`config.mk`:
```
export PLATFORM = ihp-sg13g2
export DESIGN_NAME = fp_final_stage
export DESIGN_NICKNAME = d
export VERILOG_FILES = /design/src/rtl/fp_pkg.sv /design/src/rtl/fp_skid_buf.sv /design/src/rtl/fp_final_stage.sv
export SDC_FILE = /design/constraint.sdc
export NUM_CORES = 1
export LEC_CHECK = 0
export ABC_AREA = 1
export BUFFER_PORTS_ARGS = -buffer_cell sg13g2_buf_2
export CAP_MARGIN = 0
export CELL_PAD_IN_SITES_DETAIL_PLACEMENT = 1
export CELL_PAD_IN_SITES_GLOBAL_PLACEMENT = 1
export CORE_UTILIZATION = 34
export CTS_BUF_LIST = sg13g2_buf_4
export CTS_CLUSTER_SIZE = 7
export DETAILED_ROUTE_END_ITERATION = 10
export PLACE_DENSITY_LB_ADDON = 0.1
export SETUP_SLACK_MARGIN = 0.15
export SYNTH_ARGS = -nofsm -noshare
export SYNTH_HDL_FRONTEND = slang
export SYNTH_SLANG_ARGS = --single-unit
export TNS_END_PERCENT = 10
```
`constraint.sdc`:
```
create_clock -name clk -period 1.1 [get_ports clk]
set_input_delay 0.11 -clock clk [delete_from_list [all_inputs] [get_ports clk]]
set_output_delay 0.11 -clock clk [all_outputs]
set_load 0.1 [all_outputs]
```
`src/rtl/fp_pkg.sv`:
```
// fp_pkg: shared rounding-mode encodings, status flag bit indices and default widths
package fp_pkg;
  localparam int WEXP_DEF = 8;
  localparam int WSIG_DEF = 24;
  typedef enum logic [1:0] {RM_RNE = 2'd0, RM_RZ = 2'd1, RM_RUP = 2'd2, RM_RDN = 2'd3} rm_e;
  localparam int F_OVF = 3;
  localparam int F_UNF = 2;
  localparam int F_INV = 1;
  localparam int F_INX = 0;
endpackage

```
`src/rtl/fp_skid_buf.sv`:
```
// fp_skid_buf: 2-entry registered skid buffer; in_ready is a flop, output register feeds out_data
module fp_skid_buf #(
  parameter int W = 36
)(
  input  logic         clk,
  input  logic         rst_n,
  input  logic         in_valid,
  output logic         in_ready,
  input  logic [W-1:0] in_data,
  output logic         out_valid,
  input  logic         out_ready,
  output logic [W-1:0] out_data
);
  logic out_valid_q, out_valid_d, skid_valid_q, skid_valid_d, in_ready_q, in_ready_d;
  logic acc, ld;
  logic [W-1:0] out_data_q, out_data_d, skid_data_q, skid_data_d;
  // output slot refills from skid first, else straight from the input; skid catches input while output stalls
  always_comb begin
    acc = in_valid & in_ready_q;
    ld = ~out_valid_q | out_ready;
    out_valid_d = ld ? (skid_valid_q | acc) : 1'b1;
    out_data_d = ld ? (skid_valid_q ? skid_data_q : (acc ? in_data : out_data_q)) : out_data_q;
    skid_valid_d = ~ld & (skid_valid_q | acc);
    skid_data_d = (~ld & acc) ? in_data : skid_data_q;
    in_ready_d = ~skid_valid_d;
  end
  // state update; reset empties both slots and holds in_ready low
  always_ff @(posedge clk) begin
    if (!rst_n) begin
      out_valid_q <= 1'b0;
      out_data_q <= '0;
      skid_valid_q <= 1'b0;
      skid_data_q <= '0;
      in_ready_q <= 1'b0;
    end else begin
      out_valid_q <= out_valid_d;
      out_data_q <= out_data_d;
      skid_valid_q <= skid_valid_d;
      skid_data_q <= skid_data_d;
      in_ready_q <= in_ready_d;
    end
  end
  assign in_ready = in_ready_q;
  assign out_valid = out_valid_q;
  assign out_data = out_data_q;
endmodule

```
`src/rtl/fp_final_stage.sv`:
```
// fp_final_stage: FP adder result packing, special cases and IEEE flags; FPF_DIRECTED_RM_EN enables directed rounding
module fp_final_stage
  import fp_pkg::*;
#(
  parameter int WEXP = WEXP_DEF,
  parameter int WSIG = WSIG_DEF
)(
  input  logic                 clk,
  input  logic                 rst_n,
  input  logic                 in_valid,
  output logic                 in_ready,
  input  logic [WSIG-2:0]      a_frac,
  input  logic [WSIG-2:0]      b_frac,
  input  logic                 sa,
  input  logic                 sb,
  input  logic                 abig,
  input  logic                 ainf,
  input  logic                 binf,
  input  logic                 anan,
  input  logic                 bnan,
  input  logic                 asnan,
  input  logic                 bsnan,
  input  logic                 denorm,
  input  logic                 inex,
  input  logic                 expneg,
  input  logic                 effop,
  input  logic                 op,
  input  logic                 zero,
  input  logic [WEXP:0]        exp,
  input  logic [WSIG-2:0]      roundsum,
  input  logic [1:0]           rm,
  output logic                 out_valid,
  input  logic                 out_ready,
  output logic [WEXP+WSIG-1:0] result,
  output logic [3:0]           out_flags,
  input  logic                 flag_clr,
  output logic [3:0]           sticky_flags
);
  localparam int W = WEXP + WSIG;
  logic specinput, ovf, unf, inv, inx, nsign, zsign, sign, maxfin;
  logic [WSIG-2:0] nan_frac;
  logic [W-1:0] res;
  logic [3:0] flags, sticky_d, sticky_q;
  logic [W+3:0] out_pl;
  logic unused_bits;
`ifdef FPF_DIRECTED_RM_EN
  assign unused_bits = ^{a_frac[WSIG-2], b_frac[WSIG-2]};
`else
  assign unused_bits = ^{a_frac[WSIG-2], b_frac[WSIG-2], rm};
`endif
  // classify the operation, pick the signs and select NaN / zero / max-finite / infinity / normal result
  always_comb begin
    specinput = ainf | binf | anan | bnan;
    ovf = (exp[WEXP] | &exp[WEXP-1:0]) & ~expneg & ~specinput & ~zero;
    unf = expneg & inex;
    inv = (ainf & binf & effop) | asnan | bsnan;
    inx = (inex | ovf) & ~specinput;
    flags = '0;
    flags[F_OVF] = ovf;
    flags[F_UNF] = unf;
    flags[F_INV] = inv;
    flags[F_INX] = inx;
    nsign = (abig & sa) | ((sb ^ op) & (~abig | sa));
`ifdef FPF_DIRECTED_RM_EN
    maxfin = ovf & ((rm == RM_RZ) | ((rm == RM_RUP) & nsign) | ((rm == RM_RDN) & ~nsign));
    zsign = (sa & (sb ^ op)) | ((sa ^ (sb ^ op)) & (rm == RM_RDN));
`else
    maxfin = 1'b0;
    zsign = sa & (sb ^ op);
`endif
    sign = zero ? zsign : nsign;
    nan_frac = {1'b1, anan ? a_frac[WSIG-3:0] : (bnan ? b_frac[WSIG-3:0] : {(WSIG-2){1'b0}})};
    res = (anan | bnan | inv) ? {sign, {WEXP{1'b1}}, nan_frac}
        : (unf | zero | denorm) ? {sign, {(W-1){1'b0}}}
        : maxfin ? {sign, {(WEXP-1){1'b1}}, 1'b0, {(WSIG-1){1'b1}}}
        : (specinput | ovf) ? {sign, {WEXP{1'b1}}, {(WSIG-1){1'b0}}}
        : {sign, exp[WEXP-1:0], roundsum};
    sticky_d = (flag_clr ? 4'b0 : sticky_q) | ((in_valid & in_ready) ? flags : 4'b0);
  end
  // accumulated status flags
  always_ff @(posedge clk) begin
    if (!rst_n) sticky_q <= '0;
    else sticky_q <= sticky_d;
  end
  fp_skid_buf #(.W(W + 4)) u_buf (
    .clk(clk),
    .rst_n(rst_n),
    .in_valid(in_valid),
    .in_ready(in_ready),
    .in_data({flags, res}),
    .out_valid(out_valid),
    .out_ready(out_ready),
    .out_data(out_pl)
  );
  assign result = out_pl[W-1:0];
  assign out_flags = out_pl[W+3:W];
  assign sticky_flags = sticky_q;
endmodule

```
==> results.tsv, run 1 <==
metric	value	unit
GRT Residual Overflow	0	
max-cap check violation count	0	
initial core utilization	34.91	%
Main synth FF type	dfrbpq_1	
Pleak	722.8	nW
I/O pins	142	
status	complete, but fails checks	
die area	0.03606	mm²
Compound-Gate Fraction of Synth Area	20.76	%
Worst EP required	1.27	ns
DRT Wirelength	23340	µm
clock tree from TritonCTS	done	
max-fanout violation count	1	
Yosys top cell area share	47.45	%
GRT Overall Usage	8.790	%
H-Tree Depth	4	
FMAX	0.9785	GHz
Post-Synthesis Cells	560	
worst hold path class	in -> reg	
commonest non-fill, non-tap cell in the layout	buf_2	
Comb power frac	17.0	%
Reg power frac	62.6	%
final setup skew	0.006208	ns
Tightest Pin Transition	0.2343	ns
Netlist cell types	26	
CP peak stage delay	0.21	ns
Placer Congestion	0.5547	
die height	189.9	µm
Total Nets Final	963	
Tapcells	0	
Worst path slowest cell	dfrbpq_2	
First DRT Iteration DRCs	205	
fraction of layout cells with a size suffix above 1	34.06	%
Crit Path Class	reg -> reg	
setup TNS	0	ns
Max Root-Sink Buffers	2	
startpoint types	flop	
failing checks	fanout limit	
worst skew pair latency	0.30	ns
Finished Cell Area	0.01154	mm²
CP cell instances	inv_4 -> nand2_2 -> inv_4 -> nor2_2 -> buf_8 -> inv_8 -> buf_1 -> a21oi_2 -> o21ai_1 -> a21oi_1	
switching share of power	23.10	%
final setup vio count	0	
dpl ws	-0.1309	ns
clk slew on worst S/H paths	0.05	ns
synthesized area per cell	14.57	µm²
Final Hold Fails	0	
period utilization	92.91	%
switching power	1.503	mW
Final Slew Violations	0	
First-pass DRT Iterations	4	
Total Power	6.505	mW
Via Count	4695	
Max IR drop VDD	11.85	mV
Avg WL per Cell	26.68	µm
Clock Power Share	20.5	%
Rel. slew slack	90.65	%
cell family with most CP delay	buffers and inverters	
CTS buffer count	17	
register area share after synthesis	47.45	%
Buf/Inv on CP	5	
number of port buffers	137	
crit-path max FO	8	
post-synthesis cell area	0.008158	mm²
Crit path top cell by count	inv_4	
core footprint	0.02337	mm²
first-pass GRT wire length	35940	µm
post-DP HPWL	18330	µm
Area Overhead vs Synth	41.44	%
via-per-instance ratio	5.366	
power density cells	563.8	mW/mm²
most frequent cells in the layout	159 x buf_2, 79 x tiehi, 76 x dfrbpq_1	
Die X	189.9	µm
simple-gate share of the synthesized area	22.53	%
Post-CTS Hold Fix Bufs	0	
Synthesis Warnings	1	
RSZ-0062 raised after global routing	yes	
clock root cell	buf_4	
initial antenna violation count	0	
# clock sinks	79	
largest family of logic cells by synthesized area	simple AND/OR/NAND/NOR gates	
remaining antenna violation count	0	
ranking of synthesized cells by area	dfrbpq_1 47%, a21oi_1 8.3%, o21ai_1 8.2%	
DRC viols	0	
Tmin final	1.022	ns
Core Rows	40	
internal power	5.001	mW
Antenna diodes	0	
WP data arrival	1.19	ns
Placed Instance Area	0.01055	mm²
mux cell area share after synthesis	0	%
largest net degree at the start of global routing	17	
Seq cells post-synth	79	
XOR/XNOR Fraction of Synth Area	0.1780	%
CP endpoint kind	flop	
vias in the first global route	5187	
cell taking the most area after synthesis	dfrbpq_1	
final setup margin	0.07799	ns
==> cell families after synthesis <==
group           count (synthesis)
buf+inv                        76
compound gates                179
flops                          79
simple gates                  224
other cells                     1
xor+xnor                        1
==> area by class of cell <==
type	count	area, µm²
fill	1706	11830
clock buffer	17	246.8
timing repair buffer	253	2830
multi-input combinational	404	3745
tie	79	573.4
clock inverter	14	76.20
inverter	29	190.5
sequential	79	3876
==> per-layer routing <==
layer	wire [µm]	share of wire (%)	up-vias	GRT usage, %
Metal5	0	0	-	0
Metal4	365	1.6	0	0
Metal3	10450	45	46	14.15
Metal2	12530	54	2143	21.81
Metal1	-	-	2506	-
==> power by group through the flow <==
stage	clock network (mW)	registers (mW)	logic (mW)
6_report	1.33	4.07	1.10
2_1_floorplan	0	4.45	0.363
3_5_place_dp	0	4.12	1.04
5_1_grt	1.50	4.07	1.19
4_1_cts	1.38	4.07	1.08
3_3_place_gp	0	4.12	1.03
==> tightest hold or removal path, cell delays in order <==
cell     delay [ns]
buf_2          0.13
o21ai_1        0.06
a21oi_1        0.03
==> final timing paths <==
kind	cells after the start	start	endpoint	slack [ns]
worst max register to register	10	u_buf.skid_valid_q	u_buf.out_data[35]	0.08
worst max-delay path	10	u_buf.skid_valid_q	u_buf.out_data[35]	0.08
worst min-delay path	3	rst_n	u_buf.out_data[20]	0.06
worst min register to register	2	u_buf.skid_data_q[34]	u_buf.skid_data_q[34]	0.30
==> stage by stage <==
stage,std cells,utilization (%),hold WS [ns]
finish,875,49.37,0.05593
global route,875,49.37,0.02616
CTS,873,48.41,0.03787
detailed placement,821,45.16,0.2890
global placement,821,45.16,0.2772
floorplan,638,-,0.2650
==> synthesized netlist by cell type, types with 4 or more instances <==
cell,count
nand3_1,13
inv_1,25
dfrbpq_1,79
nand2_1,74
a21oi_1,75
nor2_1,74
a22oi_1,25
nor2b_1,23
o21ai_1,74
a21oi_2,4
buf_1,25
nand4_1,23
buf_8,7
nand2_2,12
buf_2,12
==> what timing repair did <==
action / in CTS / in global routing
resized for setup: 40 / 43
pin swaps: 5 / 12
endpoints found under the setup margin: 71 / 75
hold endpoints to repair: 0 / 0
setup buffers: 21 / 2
==> sequential cells by signal, summed over array words and instances, names as in the netlist <==
register,count
sticky_flags,4
u_buf.skid_valid_q,1
u_buf.out_data,36
u_buf.skid_data_q,36
u_buf.out_valid,1
u_buf.in_ready,1
No activity file was read; power rests on OpenSTA's default activity.
==> run 2, diff against run 1 <==
CORE_UTILIZATION = 37   (was 34)
==> results.tsv, run 2 (same netlist as run 1, synthesis figures left out) <==
metric	value	unit	change
status	complete, but fails checks		
failing checks	fanout limit		
GRT Residual Overflow	0		unchanged
commonest non-fill, non-tap cell in the layout	buf_2		
H-Tree Depth	4		unchanged
Pleak	602.3	nW	-17%
Area Overhead vs Synth	37.26	%	
Filler cells	1558		-8.7%
final setup vio count	0		unchanged
FMAX	0.9996	GHz	+2.2%
Via Count	4734		+0.83%
Antenna diodes	0		unchanged
Worst EP required	1.27	ns	about the same
die height	183.5	µm	-3.4%
startpoint types	flop		
remaining antenna violation count	0		unchanged
Final Slew Violations	0		unchanged
number of port buffers	137		unchanged
Placer Congestion	0.5449		-1.8%
register area	0.003874	mm²	about the same
largest net degree at the start of global routing	17		unchanged
final setup skew	0.008047	ns	+0.001839 ns
clock tree from TritonCTS	done		
post-DP HPWL	18450	µm	+0.63%
initial core utilization	38.41	%	+3.5 points
WP data arrival	1.17	ns	-0.02 ns
max-cap check violation count	0		unchanged
Tightest Pin Transition	0.2364	ns	+0.002092 ns
vias in the first global route	5110		-1.5%
# clock sinks	79		unchanged
footprint of the multi-input gates	0.003654	mm²	-2.4%
Total Power	6.464	mW	-0.62%
power density cells	577.3	mW/mm²	+2.4%
clk slew on worst S/H paths	0.05	ns	about the same
Avg WL per Cell	26.37	µm	-1.1%
DRC viols	0		unchanged
Tapcells	0		unchanged
worst hold path class	in -> reg		
initial antenna violation count	0		unchanged
First-pass DRT Iterations	4		unchanged
reg2reg setup slack	0.1	ns	+0.02 ns
First DRT Iteration DRCs	201		-2.0%
max-fanout violation count	1		unchanged
share of the core filled with cells	52.73	%	+3.4 points
RSZ-0062 raised after global routing	yes		
via-per-instance ratio	5.448		+1.5%
die area	0.03367	mm²	-6.6%
crit-path max FO	8		unchanged
Max IR drop VDD	9.798	mV	-17%
fraction of layout cells with a size suffix above 1	30.15	%	-3.9 points
DRT Wirelength	22920	µm	-1.8%
Die X	183.5	µm	-3.4%
period utilization	90.95	%	-2.0 points
setup TNS	0	ns	unchanged
first-pass GRT wire length	35030	µm	-2.5%
clock root cell	buf_4		
Crit Path Class	reg -> reg		
worst skew pair latency	0.29	ns	about the same
GRT Overall Usage	9.167	%	+0.38 points
Max Root-Sink Buffers	2		unchanged
most frequent cells in the layout	158 x buf_2, 79 x tiehi, 77 x dfrbpq_1		
Final Hold Fails	0		unchanged
CP endpoint kind	flop		
Tmin final	1.000	ns	-0.02160 ns
CTS buffer count	17		unchanged
Rel. slew slack	90.57	%	about the same
I/O pins	142		unchanged
Total Nets Final	957		-0.62%
Core Rows	38		-5.0%
core footprint	0.02124	mm²	-9.1%
run 2: final timing paths:
check        cells past startpoint                  start                     to
min reg2reg                      2  u_buf.skid_data_q[34]  u_buf.skid_data_q[34]
max reg2reg                     10         u_buf.in_ready      u_buf.out_data[1]
max                             10         u_buf.in_ready      u_buf.out_data[1]
min                              3                  rst_n     u_buf.out_data[33]
run 2: metrics by stage:
| stage | setup slack [ns] | instance area, µm² | instances | hold slack (ns) |
|---|---|---|---|---|
| floorplan | 0.05591 | 8960 | 638 | 0.2650 |
| global placement | -0.1203 | 10520 | 829 | 0.2756 |
| detailed placement | -0.1733 | 10520 | 829 | 0.2870 |
| CTS | 0.1140 | 11100 | 865 | 0.03803 |
| global route | 0.03321 | 11200 | 869 | 0.03587 |
| finish | 0.09959 | 11200 | 869 | 0.05270 |
run 2: worst max-delay path, stage by stage, from the launching register on:
cell and delay, ns:
dfrbpq_2 0.20, nand2_2 0.06, nand2_2 0.05, inv_2 0.04, nor2_2 0.07, buf_8 0.11, inv_8 0.04, buf_8 0.08
buf_8 0.08, a21oi_2 0.07, a21oi_2 0.07
run 2: where the power goes:
part	internal [mW]	switching (mW)
Combinational	0.359	0.723
Sequential	4.02	0.0473
Clock	0.602	0.708
run 2: final cells by class:
cell class                      instances  share of cell area, %
Sequential cell                        79                  34.60
Multi-Input combinational cell        404                  32.64
Timing Repair Buffer                  247                  23.09
Tie cell                               79                  5.121
Clock buffer                           17                  2.204
Inverter                               29                  1.669
Clock inverter                         14                 0.6806
run 2: metal layers:
| metal | part of all wire, % | wire (µm) | track usage [%] |
|---|---|---|---|
| Metal2 | 54 | 12340 | 23.00 |
| Metal3 | 44 | 10180 | 14.56 |
| Metal4 | 1.8 | 402 | 0 |
| Metal5 | 0 | 0 | 0 |
run 2: timing repair:
action	CTS	global route
hold buffers	0	0
pin swaps	5	3
setup buffers	5	4
gates resized for setup	37	10
setup endpoints to repair	63	72
==> run 3, diff against run 2 <==
==> constraint.sdc (replaced) <==
create_clock -name clk -period 1.1 [get_ports clk]
set_input_delay 0.22 -clock clk [delete_from_list [all_inputs] [get_ports clk]]
set_output_delay 0.22 -clock clk [all_outputs]
set_load 0.1 [all_outputs]
==> results.tsv, run 3 (same netlist as run 1, synthesis figures left out) <==
metric	value	unit	change
Placer Congestion	0.5480		+0.57%
remaining antenna violation count	0		unchanged
status	complete, but fails checks		
Tightest Pin Transition	0.2600	ns	+0.02360 ns
RSZ-0062 raised after global routing	yes		
max-fanout violation count	1		unchanged
switching share of power	22.89	%	+0.030 points
CP cell instances	buf_2 -> nor2_2 -> nand3_1 -> buf_4 -> nor2b_2 -> nand2_2 -> buf_8 -> buf_8 -> nand4_1 -> nand2_1 -> nor2_1 -> nor2_1		
startpoint types	input pin		
final setup vio count	0		unchanged
R2R cell count	8		-2
WL Metal4	215	µm	-47%
Avg WL per Cell	25.50	µm	-3.3%
# clock sinks	79		unchanged
most frequent cells in the layout	153 x buf_2, 79 x tiehi, 76 x dfrbpq_1		
max-cap check violation count	0		unchanged
Comb power frac	17.6	%	+0.9 points
WP data arrival	1.17	ns	about the same
GRT Residual Overflow	0		unchanged
DRC viols	0		unchanged
Final Hold Fails	0		unchanged
largest net degree at the start of global routing	17		unchanged
FMAX	1.021	GHz	+2.1%
CTS buffer count	17		unchanged
Reg power frac	62.2	%	-0.8 points
Core Rows	38		unchanged
die area	0.03367	mm²	unchanged
Area Overhead vs Synth	43.35	%	
Total Power	6.547	mW	+1.3%
commonest non-fill, non-tap cell in the layout	buf_2		
Placed Instance Area	0.01080	mm²	+2.7%
First-pass DRT Iterations	5		+1
final setup skew	0.004374	ns	-0.003673 ns
Die X	183.5	µm	unchanged
post-DP HPWL	18280	µm	-0.90%
clock root cell	buf_4		
WHS	0.1526	ns	+0.09990 ns
clk slew on worst S/H paths	0.05	ns	about the same
Pleak	577.5	nW	-4.1%
Rel. slew slack	89.63	%	-0.94 points
Min-Delay Path Depth	3		unchanged
core footprint	0.02124	mm²	unchanged
crit-path max FO	6		-2
failing checks	fanout limit		
DRT Wirelength	22670	µm	-1.1%
Crit Path Class	in -> reg		
initial core utilization	38.41	%	unchanged
Via Count	4693		-0.87%
H-Tree Depth	4		unchanged
worst skew pair latency	0.30	ns	about the same
period utilization	89.06	%	-1.9 points
I/O pins	142		unchanged
Worst EP required	1.29	ns	+0.02 ns
number of port buffers	137		unchanged
die height	183.5	µm	unchanged
power density cells	559.8	mW/mm²	-3.0%
Antenna diodes	0		unchanged
GRT Overall Usage	9.222	%	+0.055 points
initial antenna violation count	0		unchanged
fraction of layout cells with a size suffix above 1	31.72	%	+1.6 points
First DRT Iteration DRCs	228		+13%
clock tree from TritonCTS	done		
via-per-instance ratio	5.279		-3.1%
CP endpoint kind	flop		
CP peak stage delay	0.12	ns	-0.08 ns
Clock Power Share	20.3	%	about the same
Final Slew Violations	0		unchanged
Max Root-Sink Buffers	2		unchanged
Metal2 Routed Length	12330	µm	about the same
Total Nets Final	976		+2.0%
first-pass GRT wire length	35240	µm	+0.62%
dpl ws	-0.2773	ns	-0.1040 ns
Tmin final	0.9797	ns	-0.02070 ns
vias in the first global route	5230		+2.3%
switching power	1.499	mW	+1.4%
final setup margin	0.1203	ns	+0.02070 ns
Worst path slowest cell	buf_8		
Metal3 wire length	10130	µm	-0.52%
Finished Cell Area	0.01169	mm²	+4.4%
internal power	5.048	mW	+1.2%
Tapcells	0		unchanged
worst hold path class	in -> reg		
Max IR drop VDD	9.327	mV	-4.8%
run 3: cell count changes in the layout (fill, tap and decap cells not counted), sizes merged:
| cell | delta |
|---|---|
| buf | +19 |
| inv | +1 |
run 3: metrics by stage:
stage,util [%],setup TNS (ns),std cells
detailed placement,50.86,-14.92,844
global placement,50.86,-13.09,844
floorplan,-,-0.2706,638
finish,55.07,0,889
CTS,54.21,0,885
global route,55.07,0,889
run 3: power groups by stage:
stage | Sequential (mW) | Clock (mW) | Combinational (mW)
after floorplan | 4.45 | 0 | 0.330
after global placement | 4.12 | 0 | 1.06
after detailed placement | 4.12 | 0 | 1.08
after CTS | 4.07 | 1.37 | 1.14
after global routing | 4.07 | 1.48 | 1.23
final | 4.07 | 1.33 | 1.15
run 3: area by class of cell:
type / count / area [µm²]
Fill cell: 1550 / 9542
Sequential cell: 79 / 3876
Multi-Input combinational cell: 404 / 3681
Timing Repair Buffer: 266 / 3041
Tie cell: 79 / 573.4
Clock buffer: 17 / 246.8
Inverter: 29 / 194.1
Clock inverter: 15 / 81.65
run 3: path summary, 6_finish.rpt:
check | from | endpoint | slack (ns)
worst max-delay path | bnan | u_buf.skid_data_q[8] | 0.12
worst min-delay path | out_ready | u_buf.in_ready | 0.15
worst min register to register | u_buf.skid_data_q[34] | u_buf.skid_data_q[34] | 0.30
worst max register to register | u_buf.out_valid | u_buf.skid_data_q[35] | 0.12
run 3: critical path, delay by kind of cell:
family	cells	cell delay (ns)
buffers and inverters	4	0.37
AND/OR/NAND/NOR	8	0.57
run 3: routing by layer:
| layer | part of all wire [%] | vias to the layer above | track usage [%] |
|---|---|---|---|
| Metal5 | 0 | - | 0 |
| Metal4 | 0.95 | 0 | 0.03995 |
| Metal3 | 45 | 43 | 14.66 |
| Metal2 | 54 | 2116 | 23.08 |
| Metal1 | - | 2534 | - |
run 3: what timing repair did:
action                     4_1_cts  5_1_grt
resized for setup               41       27
pin swaps                       15       10
setup buffers                    9        4
hold buffers                     0        0
setup endpoints to repair      113      115
